--- src/rtl/multicycle_sequencer_if.sv ---
// multicycle_sequencer_if
//   Groups the sequencer's datapath/memory handshake signals.
//   master : the sequencer (drives controls, reads flags/op/handshakes)
//   slave  : the datapath/memory side (drives flags/op/handshakes)
//   Inputs to sequencer : z_flag, op[OP_W], mem_ready, resume
//   Outputs             : datapath/memory controls, halted, bus_error
interface multicycle_sequencer_if #(parameter int OP_W = 4);
    logic            z_flag;
    logic [OP_W-1:0] op;
    logic            mem_ready;
    logic            resume;

    logic ACC_bus, load_ACC, PC_bus, load_PC, load_IR, load_MAR;
    logic MDR_bus, load_MDR, ALU_ACC, ALU_add, ALU_sub, ALU_xor;
    logic INC_PC, Addr_bus, CS, R_NW;
    logic halted, bus_error;

    modport master (
        input  z_flag, op, mem_ready, resume,
        output ACC_bus, load_ACC, PC_bus, load_PC, load_IR, load_MAR,
               MDR_bus, load_MDR, ALU_ACC, ALU_add, ALU_sub, ALU_xor,
               INC_PC, Addr_bus, CS, R_NW, halted, bus_error
    );

    modport slave (
        output z_flag, op, mem_ready, resume,
        input  ACC_bus, load_ACC, PC_bus, load_PC, load_IR, load_MAR,
               MDR_bus, load_MDR, ALU_ACC, ALU_add, ALU_sub, ALU_xor,
               INC_PC, Addr_bus, CS, R_NW, halted, bus_error
    );
endinterface

--- src/rtl/multicycle_sequencer.sv ---
// multicycle_sequencer
//   Control sequencer for a small accumulator machine. Steps each
//   instruction through fetch, decode, address and execute states and
//   waits on mem_ready in the memory (CS=1) states, with a wait-state
//   limit that parks the machine in a sticky ERROR state.
//   Ports:
//     clock : rising-edge system clock
//     reset : asynchronous active-high reset
//     bus   : multicycle_sequencer_if.master (flags, opcode, handshakes
//             in; datapath/memory controls, halted, bus_error out)
//   All outputs are decoded combinationally from the current state, op,
//   z_flag and mem_ready; only state and the wait counter are flops.
module multicycle_sequencer #(
    parameter int WORD_W   = 8,
    parameter int OP_W     = 4,
    parameter int MAX_WAIT = 15
) (
    input  logic                     clock,
    input  logic                     reset,
    multicycle_sequencer_if.master   bus
);

    if (OP_W < 4)     begin : g_bad_op_w   $error("OP_W must be >= 4");     end
    if (MAX_WAIT < 1) begin : g_bad_wait   $error("MAX_WAIT must be >= 1"); end
    if (WORD_W < 1)   begin : g_bad_word_w $error("WORD_W must be >= 1");   end

    localparam int WAIT_W = $clog2(MAX_WAIT + 1);
    // The counter reaches MAX_WAIT on the edge that leaves the
    // MAX_WAIT-th wait cycle, so that is the cycle that diverts to ERROR.
    localparam logic [WAIT_W-1:0] WAIT_LAST = WAIT_W'(MAX_WAIT - 1);

    localparam logic [OP_W-1:0] OP_LOAD  = OP_W'(0);
    localparam logic [OP_W-1:0] OP_STORE = OP_W'(1);
    localparam logic [OP_W-1:0] OP_ADD   = OP_W'(2);
    localparam logic [OP_W-1:0] OP_SUB   = OP_W'(3);
    localparam logic [OP_W-1:0] OP_XOR   = OP_W'(4);
    localparam logic [OP_W-1:0] OP_BNE   = OP_W'(5);
    localparam logic [OP_W-1:0] OP_BEQ   = OP_W'(6);
    localparam logic [OP_W-1:0] OP_JMP   = OP_W'(7);
    localparam logic [OP_W-1:0] OP_HALT  = OP_W'(15);

    typedef enum logic [3:0] {
        S_FETCH, S_IFETCH_MEM, S_DECODE, S_ADDR, S_ST_MDR, S_ST_MEM,
        S_OP_MEM, S_LD_ACC, S_ALU, S_BR_TAKE, S_HALT, S_ERROR
    } state_t;

    state_t            state_q, state_d;
    logic [WAIT_W-1:0] wait_q, wait_d;

    logic cs_state;
    assign cs_state = (state_q == S_IFETCH_MEM) || (state_q == S_ST_MEM) ||
                      (state_q == S_OP_MEM);

    // Next state and wait counter. The counter is zero in every non-CS
    // state and only leaves a CS state with mem_ready=1, so every CS
    // state is entered with a cleared counter.
    always_comb begin
        state_d = state_q;
        wait_d  = '0;
        if (cs_state && !bus.mem_ready) begin
            wait_d = wait_q + 1'b1;
            if (wait_q == WAIT_LAST) state_d = S_ERROR;
        end
        case (state_q)
            S_FETCH:      state_d = S_IFETCH_MEM;
            S_IFETCH_MEM: if (bus.mem_ready) state_d = S_DECODE;
            S_DECODE:     state_d = S_ADDR;
            S_ADDR: begin
                case (bus.op)
                    OP_STORE: state_d = S_ST_MDR;
                    OP_HALT:  state_d = S_HALT;
                    OP_JMP:   state_d = S_BR_TAKE;
                    OP_LOAD, OP_ADD, OP_SUB, OP_XOR, OP_BNE, OP_BEQ:
                              state_d = S_OP_MEM;
                    default:  state_d = S_FETCH;  // NOP
                endcase
            end
            S_ST_MDR:     state_d = S_ST_MEM;
            S_ST_MEM:     if (bus.mem_ready) state_d = S_FETCH;
            S_OP_MEM: begin
                if (bus.mem_ready) begin
                    case (bus.op)
                        OP_LOAD:                 state_d = S_LD_ACC;
                        OP_BNE:                  state_d = bus.z_flag ? S_FETCH : S_BR_TAKE;
                        OP_BEQ:                  state_d = bus.z_flag ? S_BR_TAKE : S_FETCH;
                        OP_ADD, OP_SUB, OP_XOR:  state_d = S_ALU;
                        default:                 state_d = S_FETCH;
                    endcase
                end
            end
            S_LD_ACC, S_ALU, S_BR_TAKE: state_d = S_FETCH;
            S_HALT:       if (bus.resume) state_d = S_FETCH;
            S_ERROR:      state_d = S_ERROR;
            default:      state_d = S_FETCH;
        endcase
    end

    always_ff @(posedge clock or posedge reset) begin
        if (reset) begin
            state_q <= S_FETCH;
            wait_q  <= '0;
        end else begin
            state_q <= state_d;
            wait_q  <= wait_d;
        end
    end

    // Control decode. Gated by reset so that the FETCH controls of the
    // reset state do not leak out while reset is held.
    always_comb begin
        bus.ACC_bus   = 1'b0; bus.load_ACC = 1'b0; bus.PC_bus   = 1'b0;
        bus.load_PC   = 1'b0; bus.load_IR  = 1'b0; bus.load_MAR = 1'b0;
        bus.MDR_bus   = 1'b0; bus.load_MDR = 1'b0; bus.ALU_ACC  = 1'b0;
        bus.ALU_add   = 1'b0; bus.ALU_sub  = 1'b0; bus.ALU_xor  = 1'b0;
        bus.INC_PC    = 1'b0; bus.Addr_bus = 1'b0; bus.CS       = 1'b0;
        bus.R_NW      = 1'b0; bus.halted   = 1'b0; bus.bus_error = 1'b0;
        if (!reset) begin
            case (state_q)
                S_FETCH: begin
                    bus.PC_bus = 1'b1; bus.load_MAR = 1'b1;
                    bus.INC_PC = 1'b1; bus.load_PC  = 1'b1;
                end
                S_IFETCH_MEM, S_OP_MEM: begin
                    bus.CS = 1'b1; bus.R_NW = 1'b1;
                end
                S_DECODE:  begin bus.MDR_bus = 1'b1;  bus.load_IR  = 1'b1; end
                S_ADDR:    begin bus.Addr_bus = 1'b1; bus.load_MAR = 1'b1; end
                S_ST_MDR:  begin bus.ACC_bus = 1'b1;  bus.load_MDR = 1'b1; end
                S_ST_MEM:  bus.CS = 1'b1;
                S_LD_ACC:  begin bus.MDR_bus = 1'b1;  bus.load_ACC = 1'b1; end
                S_ALU: begin
                    bus.MDR_bus = 1'b1; bus.ALU_ACC = 1'b1; bus.load_ACC = 1'b1;
                    case (bus.op)
                        OP_ADD:  bus.ALU_add = 1'b1;
                        OP_SUB:  bus.ALU_sub = 1'b1;
                        OP_XOR:  bus.ALU_xor = 1'b1;
                        default: ;
                    endcase
                end
                S_BR_TAKE: begin bus.MDR_bus = 1'b1; bus.load_PC = 1'b1; end
                S_HALT:    bus.halted    = 1'b1;
                S_ERROR:   bus.bus_error = 1'b1;
                default:   ;
            endcase
        end
    end

endmodule

--- src/flat_wrapper.sv ---
// flat-port wrapper written by rule: the top's interface ports become plain ports
module multicycle_sequencer_flat 
#(
    parameter int WORD_W   = 8,
    parameter int OP_W     = 4,
    parameter int MAX_WAIT = 15
)
  (clock, reset, bus_z_flag, bus_op, bus_mem_ready, bus_resume, bus_ACC_bus, bus_load_ACC, bus_PC_bus, bus_load_PC, bus_load_IR, bus_load_MAR, bus_MDR_bus, bus_load_MDR, bus_ALU_ACC, bus_ALU_add, bus_ALU_sub, bus_ALU_xor, bus_INC_PC, bus_Addr_bus, bus_CS, bus_R_NW, bus_halted, bus_bus_error);
  multicycle_sequencer_if #(.OP_W(OP_W)) bus_i ();
  input  logic clock;
  input  logic reset;
  input wire logic [$bits(bus_i.z_flag)-1:0] bus_z_flag;
  input wire logic [$bits(bus_i.op)-1:0] bus_op;
  input wire logic [$bits(bus_i.mem_ready)-1:0] bus_mem_ready;
  input wire logic [$bits(bus_i.resume)-1:0] bus_resume;
  output wire logic [$bits(bus_i.ACC_bus)-1:0] bus_ACC_bus;
  output wire logic [$bits(bus_i.load_ACC)-1:0] bus_load_ACC;
  output wire logic [$bits(bus_i.PC_bus)-1:0] bus_PC_bus;
  output wire logic [$bits(bus_i.load_PC)-1:0] bus_load_PC;
  output wire logic [$bits(bus_i.load_IR)-1:0] bus_load_IR;
  output wire logic [$bits(bus_i.load_MAR)-1:0] bus_load_MAR;
  output wire logic [$bits(bus_i.MDR_bus)-1:0] bus_MDR_bus;
  output wire logic [$bits(bus_i.load_MDR)-1:0] bus_load_MDR;
  output wire logic [$bits(bus_i.ALU_ACC)-1:0] bus_ALU_ACC;
  output wire logic [$bits(bus_i.ALU_add)-1:0] bus_ALU_add;
  output wire logic [$bits(bus_i.ALU_sub)-1:0] bus_ALU_sub;
  output wire logic [$bits(bus_i.ALU_xor)-1:0] bus_ALU_xor;
  output wire logic [$bits(bus_i.INC_PC)-1:0] bus_INC_PC;
  output wire logic [$bits(bus_i.Addr_bus)-1:0] bus_Addr_bus;
  output wire logic [$bits(bus_i.CS)-1:0] bus_CS;
  output wire logic [$bits(bus_i.R_NW)-1:0] bus_R_NW;
  output wire logic [$bits(bus_i.halted)-1:0] bus_halted;
  output wire logic [$bits(bus_i.bus_error)-1:0] bus_bus_error;
  assign bus_i.z_flag = bus_z_flag;
  assign bus_i.op = bus_op;
  assign bus_i.mem_ready = bus_mem_ready;
  assign bus_i.resume = bus_resume;
  assign bus_ACC_bus = bus_i.ACC_bus;
  assign bus_load_ACC = bus_i.load_ACC;
  assign bus_PC_bus = bus_i.PC_bus;
  assign bus_load_PC = bus_i.load_PC;
  assign bus_load_IR = bus_i.load_IR;
  assign bus_load_MAR = bus_i.load_MAR;
  assign bus_MDR_bus = bus_i.MDR_bus;
  assign bus_load_MDR = bus_i.load_MDR;
  assign bus_ALU_ACC = bus_i.ALU_ACC;
  assign bus_ALU_add = bus_i.ALU_add;
  assign bus_ALU_sub = bus_i.ALU_sub;
  assign bus_ALU_xor = bus_i.ALU_xor;
  assign bus_INC_PC = bus_i.INC_PC;
  assign bus_Addr_bus = bus_i.Addr_bus;
  assign bus_CS = bus_i.CS;
  assign bus_R_NW = bus_i.R_NW;
  assign bus_halted = bus_i.halted;
  assign bus_bus_error = bus_i.bus_error;
  multicycle_sequencer #(.WORD_W(WORD_W), .OP_W(OP_W), .MAX_WAIT(MAX_WAIT)) u_core (.clock(clock), .reset(reset), .bus(bus_i));
endmodule
--- config.mk ---
export PLATFORM = asap7
export DESIGN_NAME = multicycle_sequencer_flat
export DESIGN_NICKNAME = d
export VERILOG_FILES = /design/src/rtl/multicycle_sequencer_if.sv /design/src/rtl/multicycle_sequencer.sv /design/src/flat_wrapper.sv
export SDC_FILE = /design/constraint.sdc
export NUM_CORES = 1
export LEC_CHECK = 0
export BUFFER_PORTS_ARGS = -buffer_cell BUFx2_ASAP7_75t_R
export CORE_MARGIN = 1
export CORE_UTILIZATION = 53
export CORNER = BC
export CTS_CLUSTER_DIAMETER = 15
export DETAILED_ROUTE_END_ITERATION = 10
export PLACE_DENSITY_LB_ADDON = 0.08
export SETUP_SLACK_MARGIN = 10.0
export SLEW_MARGIN = 20
export SYNTH_ARGS = -nofsm -noshare
export SYNTH_HDL_FRONTEND = slang
export SYNTH_SLANG_ARGS = --single-unit
--- constraint.sdc ---
# times in ps, capacitances in fF
create_clock -name clock -period 240 [get_ports clock]
set_clock_uncertainty 15 [all_clocks]
set_input_delay 12 -clock clock [delete_from_list [all_inputs] [get_ports clock]]
set_output_delay 12 -clock clock [all_outputs]
set_load 3 [all_outputs]
Word-level counts from Yosys, hierarchy flattened --
Memory sizes are Yosys's and may differ from the RTL's. Index checks and enable logic that the tools add are counted.
Word-level totals: register bits 8, memory bits (read-only) 64, logic and storage cells 80, memories kept 1
Memories:
- (name not given) | depth 16, bits a word 4, read ports 1, clocked after memory_dff 0, write ports 0, RTL line multicycle_sequencer.sv:69 | case (bus.op)
Cells by class: add/subtract/negate cells 1, equal/unequal tests 17, mux-type cells 46, reduce and logical (&&, ||, !) cells 13
Operator list (number):
- two-way mux 4 bit | 9
- one-hot mux 4 bit (9 select lines) | 1
- two-way mux 1 bit | 35
- equality test 4 x 3 -> 1 bit (second input constant) | 7
- equality test 4 bit (second input constant) | 5
- equality test 4 x 2 -> 1 bit (second input constant) | 4
- one-hot mux 4 bit (4 select lines) | 1
- logical NOT 4 bit | 2
- OR reduction 2 bit | 4
- OR reduction 3 bit | 2
- adder 4 x 1 -> 4 bit (second input constant) | 1
- equality test 4 x 1 -> 1 bit (second input constant) | 1
- OR reduction 4 bit | 1
- logical OR 1 bit | 2
- logical AND 1 bit | 1
- logical NOT 1 bit | 1

Depth between registers and ports, before layout --
Gate-level depths: netlist of the first run.
depth after elaboration 7, depth in mapped cells 6, depth with buffers taken out 5

Least setup slack after synthesis of the first run --
OpenSTA, ideal clock, no wires.
path kind reg-to-output, start register u_core.state_q[0], end output port bus_ALU_xor, arrival time 155.9 ps, required time 213.0 ps, path slack 57.1 ps, cell stages (with the launch flop) 5, path buffers 1, cell sequence DFFASRHQNx1 BUFx2 AND3x2 AND3x1 AND3x2
On the way: word-level cells in the longest chain between the ends 3
Ends and longest elaborated chain:
- from (decl) | RTL line multicycle_sequencer.sv:47 | state_t state_q, state_d;
- from (signal assigned) | RTL line multicycle_sequencer.sv:103 | state_q <= state_d;
- equality test 4 bit | RTL line multicycle_sequencer.sv:118 | case (state_q)
- two-way mux 1 bit | RTL line multicycle_sequencer.sv:118
- two-way mux 1 bit | RTL line multicycle_sequencer.sv:117 | if (!reset) begin
- to (decl) | RTL line flat_wrapper.sv:27 | output wire logic [$bits(bus_i.ALU_xor)-1:0] bus_ALU_xor;
No other way between the ends.

Final worst setup path of the first run --
start register u_core.state_q[1], end output port bus_ALU_xor
The elaborated chain is that of the path after synthesis.

==> results of run 1 <==
-- final cells by class --
type,count,area [µm²]
multi-input combinational,87,8.94
tap,36,1.05
clock buffer,3,0.219
inverter,11,0.496
sequential,8,3.03
fill,145,7.35
timing repair buffer,35,2.71
tie,8,0.350
-- power by group through the flow --
stage	Combinational, mW	Clock [mW]	Sequential [mW]
after CTS	0.274	0.0334	0.0682
after detailed placement	0.250	0	0.0781
final	0.274	0.0330	0.0686
after global placement	0.250	0	0.0776
after global routing	0.285	0.0356	0.0693
after floorplan	0.227	0	0.0691
-- critical path: cells and delay by family, from the launching register on --
| family | cells | cell delay [ps] |
|---|---|---|
| flip-flops | 1 | 51 |
| buffers and inverters | 1 | 16 |
| AND/OR/NAND/NOR | 5 | 92 |
-- per-layer routing --
metal	wire, µm	up-vias
M3	132	71
M7	0	-
M6	0	0
M4	19	15
M2	100	592
M5	12	0
M1	-	460
-- worst paths after layout --
kind                                                to  depth (start not counted)  slack, ps                        start
max                                        bus_ALU_xor                          6         25  u_core.state_q[1]$_DFF_PP0_
min                         u_core.wait_q[3]$_DFF_PP0_                          3          2                        reset
max reg2reg                u_core.state_q[1]$_DFF_PP0_                          7         30  u_core.state_q[2]$_DFF_PP0_
min reg2reg                 u_core.wait_q[2]$_DFF_PP0_                          2         38   u_core.wait_q[2]$_DFF_PP0_
max in group asynchronous  u_core.state_q[3]$_DFF_PP0_                          3        191                        reset
min in group clock         u_core.state_q[2]$_DFF_PP0_                          4          7                bus_mem_ready
-- sequential cells by signal, summed over array words and instances (netlist names) --
signal          cells
u_core.wait_q       4
u_core.state_q      4
-- logic make-up (layout without fill, tap and decap cells) --
kind of cell	count (synthesis)	count (layout)	synth area share (%)
flops	8	8	22.5
simple gates	62	62	44.7
compound gates	21	21	16.9
xor+xnor	4	4	4.76
other cells	1	8	0.325
buf+inv	21	49	10.8
-- placed cells by master (no fill, tap or decap), drive strengths merged, types with 3 or more instances in the layout --
cell	netlist	routed
TIEHI	1	8
BUF	10	38
OR3	9	9
OAI21	3	3
OA21	5	5
INV	11	11
AND2	11	11
DFFASRHQN	8	8
NOR2	12	12
OA211	4	4
AO21	6	6
XOR2	3	3
AND4	5	5
AND3	13	13
NAND2	7	7
-- what timing repair did --
action | CTS | global route
endpoints found under the setup margin | 2 | 0
resized for setup | 0 | 0
hold endpoints to repair | 9 | 0
setup buffers | 4 | 0
hold buffers | 2 | 0
==> metrics.txt, run 1 <==
Post-DRT Antenna Nets=0; diode count=0; PortBufs=26; run status=finished, final reports clean; GRT Max-Usage Layer=M2; H-tree Lvls=1; Nets=163; grt ovf=0; worst-path maximum fanout=4; #FFs+latches synth=8; asr flop ratio synth=100%; CTS sink cnt=8; M3 Usage GRT=14.6%; net switching fraction of the power=45.1%; share of cells above drive strength 1=46.7%; gpl congestion=0.472; Setup-failing EPs final=0; ys flop type=DFFASRHQNx1; highest cell delay on the worst timing path=52 ps; Crit. End Element=output pin; WS Path Type=reg -> out; max-slew violation count=0; worst path required time=213 ps; Finished Layout Cells=188; final routed DRC violation total=0; post-layout util=69.6%; Cells after Synth=117; Tot Pwr=0.375 mW; Synth area leader=DFFASRHQNx1; Pwr per Cell Area=22,300 mW/mm²; minimum clock period=215 ps; CTS Buf Count=3; Flop pwr share=18.3%; total global-route track usage=7.08%; Most common cell on crit path=AND3x2; Clock Tree Buf Depth=2; Peak Freq=4650 MHz; min-delay worst type=in -> async; Cell variety after synth=32; largest cells by area after synthesis=DFFASRHQNx1, AND2x2, AND3x1; maxcap violations=0; die height=7.04 µm; Worst-path clk slew=11 ps; register area share after synthesis=22.5%; grt M2 use=15.3%; largest net degree at the start of global routing=17; die area=49.6 µm²; die width=7.04 µm; Crit-path slowest cell=DFFASRHQNx1; share of the synthesized area in the top cell type=22.5%; Ports=27; Clock Latency Late Sink=28 ps; internal power=0.206 mW; DR vias=1,138; Post-synth top cells=AND2x2, AND3x1, NOR2x1; Avg Vias per Cell=6.05; setup ws final=24.8 ps; peak supply drop=9.02 mV; post-route setup TNS=0 ps; Worst Max-Slew Pin Slew=71.6 ps; CTS root buffer=BUFx2; M4 Track Usage GR=2.50%; RSZ-0062 raised after global routing=no; Hold Vio Cnt, Final=0; clock power share=8.8%; worst slack at placement=34.2 ps; Comb pwr share=72.9%; Final Cell Area=16.8 µm²; Synth-to-Final Area Change=24.7%; Max-slew headroom=77.6%; Iteration-0 DRC Markers=20; row cnt=18; DRT Wirelength=264 µm; CTS tree=done; final worst-path cycle share=89.7%; 1st-pass router iterations=2; post-DP HPWL=204 µm; post-synthesis cell area=13.5 µm²; routed length per instance=1.40 µm; P_leak=10.2 nW; Post-DP Area=16.0 µm²; CORE AREA=24.1 µm²; total net switching power=0.169 mW; Avg Synthesized Cell Area=0.115 µm²; Data arrival, critical path=188 ps; vias in the first global route=1,097; Yosys Warn Count=1; Hold Worst Slack=2.43 ps; dpl cells=179; Startpoint Class=flip-flop; Starting Density=55.8%; first-pass GRT wire length=467 µm; worst path cell trace=NAND2x2 -> NOR2x1 -> AND3x2 -> AND3x1 -> AND3x2 -> BUFx2
Note: power is estimated with default switching activity, not from simulation.
==> run 2, diff against run 1 <==
--- a/config.mk
+++ b/config.mk
@@ -11,7 +11,7 @@
 export CORNER = BC
 export CTS_CLUSTER_DIAMETER = 15
 export DETAILED_ROUTE_END_ITERATION = 10
-export PLACE_DENSITY_LB_ADDON = 0.08
+export PLACE_DENSITY = 0.79
 export SETUP_SLACK_MARGIN = 10.0
 export SLEW_MARGIN = 20
 export SYNTH_ARGS = -nofsm -noshare
==> metrics.txt, run 2 (same netlist as run 1, synthesis figures left out) <==
gpl congestion=0.543 (was 0.472); worst reg-to-reg path cell count=6 (was 7); Avg Vias per Cell=6.22 (was 6.05); minimum clock period=223 ps (was 215 ps); Hold Worst Slack=2.61 ps (was 2.43 ps); worst-path maximum fanout=4 (unchanged); share of cells above drive strength 1=46.4% (was 46.7%); Peak Freq=4480 MHz (was 4650 MHz); Worst Max-Slew Pin Slew=69.9 ps (was 71.6 ps); Ports=27 (unchanged); Most common cell on crit path=AND3x2 (unchanged); Top Registers=u_core.state_q: 4 flops, u_core.wait_q: 4 flops (unchanged); die height=7.04 µm (unchanged); peak supply drop=9.39 mV (was 9.02 mV); Nets=162 (was 163); Post-DP Area=16.1 µm² (was 16.0 µm²); multi-input logic area=8.94 µm² (unchanged); CP top delay family=simple AND/OR/NAND/NOR gates (unchanged); R2R Path End=u_core.state_q[1]$_DFF_PP0_ (unchanged); post-DP HPWL=226 µm (was 204 µm); Worst R2R Setup Slack=39 ps (was 30 ps); total global-route track usage=7.15% (was 7.08%); Filler Cell Count=154 (was 145); CORE AREA=24.1 µm² (unchanged); Register Area=3.03 µm² (unchanged); final worst-path cycle share=93.0% (was 89.7%); CTS sink cnt=8 (unchanged); Synth-to-Final Area Change=24.0% (was 24.7%); highest cell delay on the worst timing path=55 ps (was 52 ps); worst slack at placement=32.4 ps (was 34.2 ps); Crit. End Element=output pin (unchanged); run status=finished, final reports clean (unchanged); 1st-pass router iterations=2 (unchanged); min-delay worst type=in -> async (unchanged); Setup-failing EPs final=0 (unchanged); Final Cell Area=16.7 µm² (was 16.8 µm²); DR vias=1,164 (was 1,138); routed length per instance=1.46 µm (was 1.40 µm); Max-slew headroom=78.2% (was 77.6%); PortBufs=26 (unchanged); CTS Buf Count=3 (unchanged); post-route setup TNS=0 ps (unchanged); Crit-path slowest cell=DFFASRHQNx1 (unchanged); Clock Latency Late Sink=28 ps (about the same); diode count=0 (unchanged); P_leak=10.1 nW (was 10.2 nW); Clock Tree Buf Depth=2 (unchanged); vias in the first global route=1,091 (was 1,097); worst path cell trace=NAND2x2 -> NOR2x1 -> AND3x2 -> AND3x1 -> AND3x2 -> BUFx2 (unchanged); WP buf/inv=1 (unchanged); Hold Vio Cnt, Final=0 (unchanged); die area=49.6 µm² (unchanged); Startpoint Class=flip-flop (unchanged); die width=7.04 µm (unchanged); final routed DRC violation total=0 (unchanged); DRT Wirelength=273 µm (was 264 µm); CTS tree=done (unchanged); worst path required time=213 ps (about the same); Starting Density=55.8% (unchanged); largest net degree at the start of global routing=15 (was 17); H-tree Lvls=1 (unchanged); setup ws final=16.7 ps (was 24.8 ps); worst flop-to-flop path startpoint=u_core.state_q[2]$_DFF_PP0_ (unchanged); max-slew violation count=0 (unchanged); Worst-path clk slew=11 ps (about the same); Data arrival, critical path=196 ps (was 188 ps); maxcap violations=0 (unchanged); CTS root buffer=BUFx2 (unchanged); most frequent cells in the layout=BUFx2, AND3x1, AND2x2, NOR2x1, INVx1 (unchanged); row cnt=18 (unchanged); first-pass GRT wire length=466 µm (was 467 µm); WS Path Type=reg -> out (unchanged); most common cell after layout, fill and taps aside=BUFx2 (unchanged); RSZ-0062 raised after global routing=no (unchanged); Post-DRT Antenna Nets=0 (unchanged); grt ovf=0 (unchanged); Pwr per Cell Area=22,300 mW/mm² (about the same); Post-CTS Resized=0 (unchanged); Iteration-0 DRC Markers=23 (was 20)
==> run 2: what timing repair did <==
| item | in CTS | in global routing |
|---|---|---|
| setup buffers | 2 | 0 |
| hold buffers | 2 | 0 |
| hold endpoints to repair | 9 | 0 |
| setup endpoints to repair | 2 | 0 |
==> run 2: layout make-up <==
class                   count  area share [%]
flip-flops and latches      8            18.2
tie cells                   8            2.09
inverters                  11            2.97
repair buffers             34            15.7
multi-input cells          87            53.5
clock buffers               3            1.31
well taps                  36            6.28
==> run 2: worst reg2reg max path, stage by stage, from the launching register on <==
cell and delay [ps]:
DFFASRHQNx1 55, BUFx6f 22, NOR2x2 9, AND5x2 31, AND3x1 22, OR3x1 13, AO221x2 20
==> run 2: power breakdown <==
| part | internal [mW] | total [mW] | switching, mW |
|---|---|---|---|
| Combinational | 0.132 | 0.268 | 0.137 |
| Clock | 0.0167 | 0.0332 | 0.0165 |
| Sequential | 0.0549 | 0.0709 | 0.0161 |
| Total | 0.203 | 0.372 | 0.169 |
==> run 2: worst max-delay path by stage <==
| stage | cells past startpoint | endpoint | startpoint |
|---|---|---|---|
| after floorplan | 4 | bus_ALU_xor | u_core.state_q[0]$_DFF_PP0_ |
| after global placement | 6 | bus_ALU_xor | u_core.state_q[2]$_DFF_PP0_ |
| after detailed placement | 6 | bus_ALU_xor | u_core.state_q[2]$_DFF_PP0_ |
| after CTS | 6 | bus_ALU_xor | u_core.state_q[2]$_DFF_PP0_ |
| after global routing | 6 | bus_ALU_xor | u_core.state_q[2]$_DFF_PP0_ |
| final | 6 | bus_ALU_xor | u_core.state_q[2]$_DFF_PP0_ |
==> run 2: routing by layer <==
metal / vias up / routed length, µm / track usage (%)
M7: - / 0 / 0
M6: 0 / 0 / 0
M5: 0 / 9 / 1.88
M4: 13 / 26 / 3.09
M3: 75 / 139 / 15.0
M2: 618 / 98 / 14.8
M1: 458 / - / -
==> run 2: metrics by stage <==
step / utilization, % / cells / total power, mW
6_report: 69.2 / 187 / 0.372
5_1_grt: 69.2 / 187 / 0.386
3_3_place_gp: 66.7 / 180 / 0.328
3_5_place_dp: 66.7 / 180 / 0.331
4_1_cts: 69.2 / 187 / 0.374
2_1_floorplan: - / 124 / 0.296
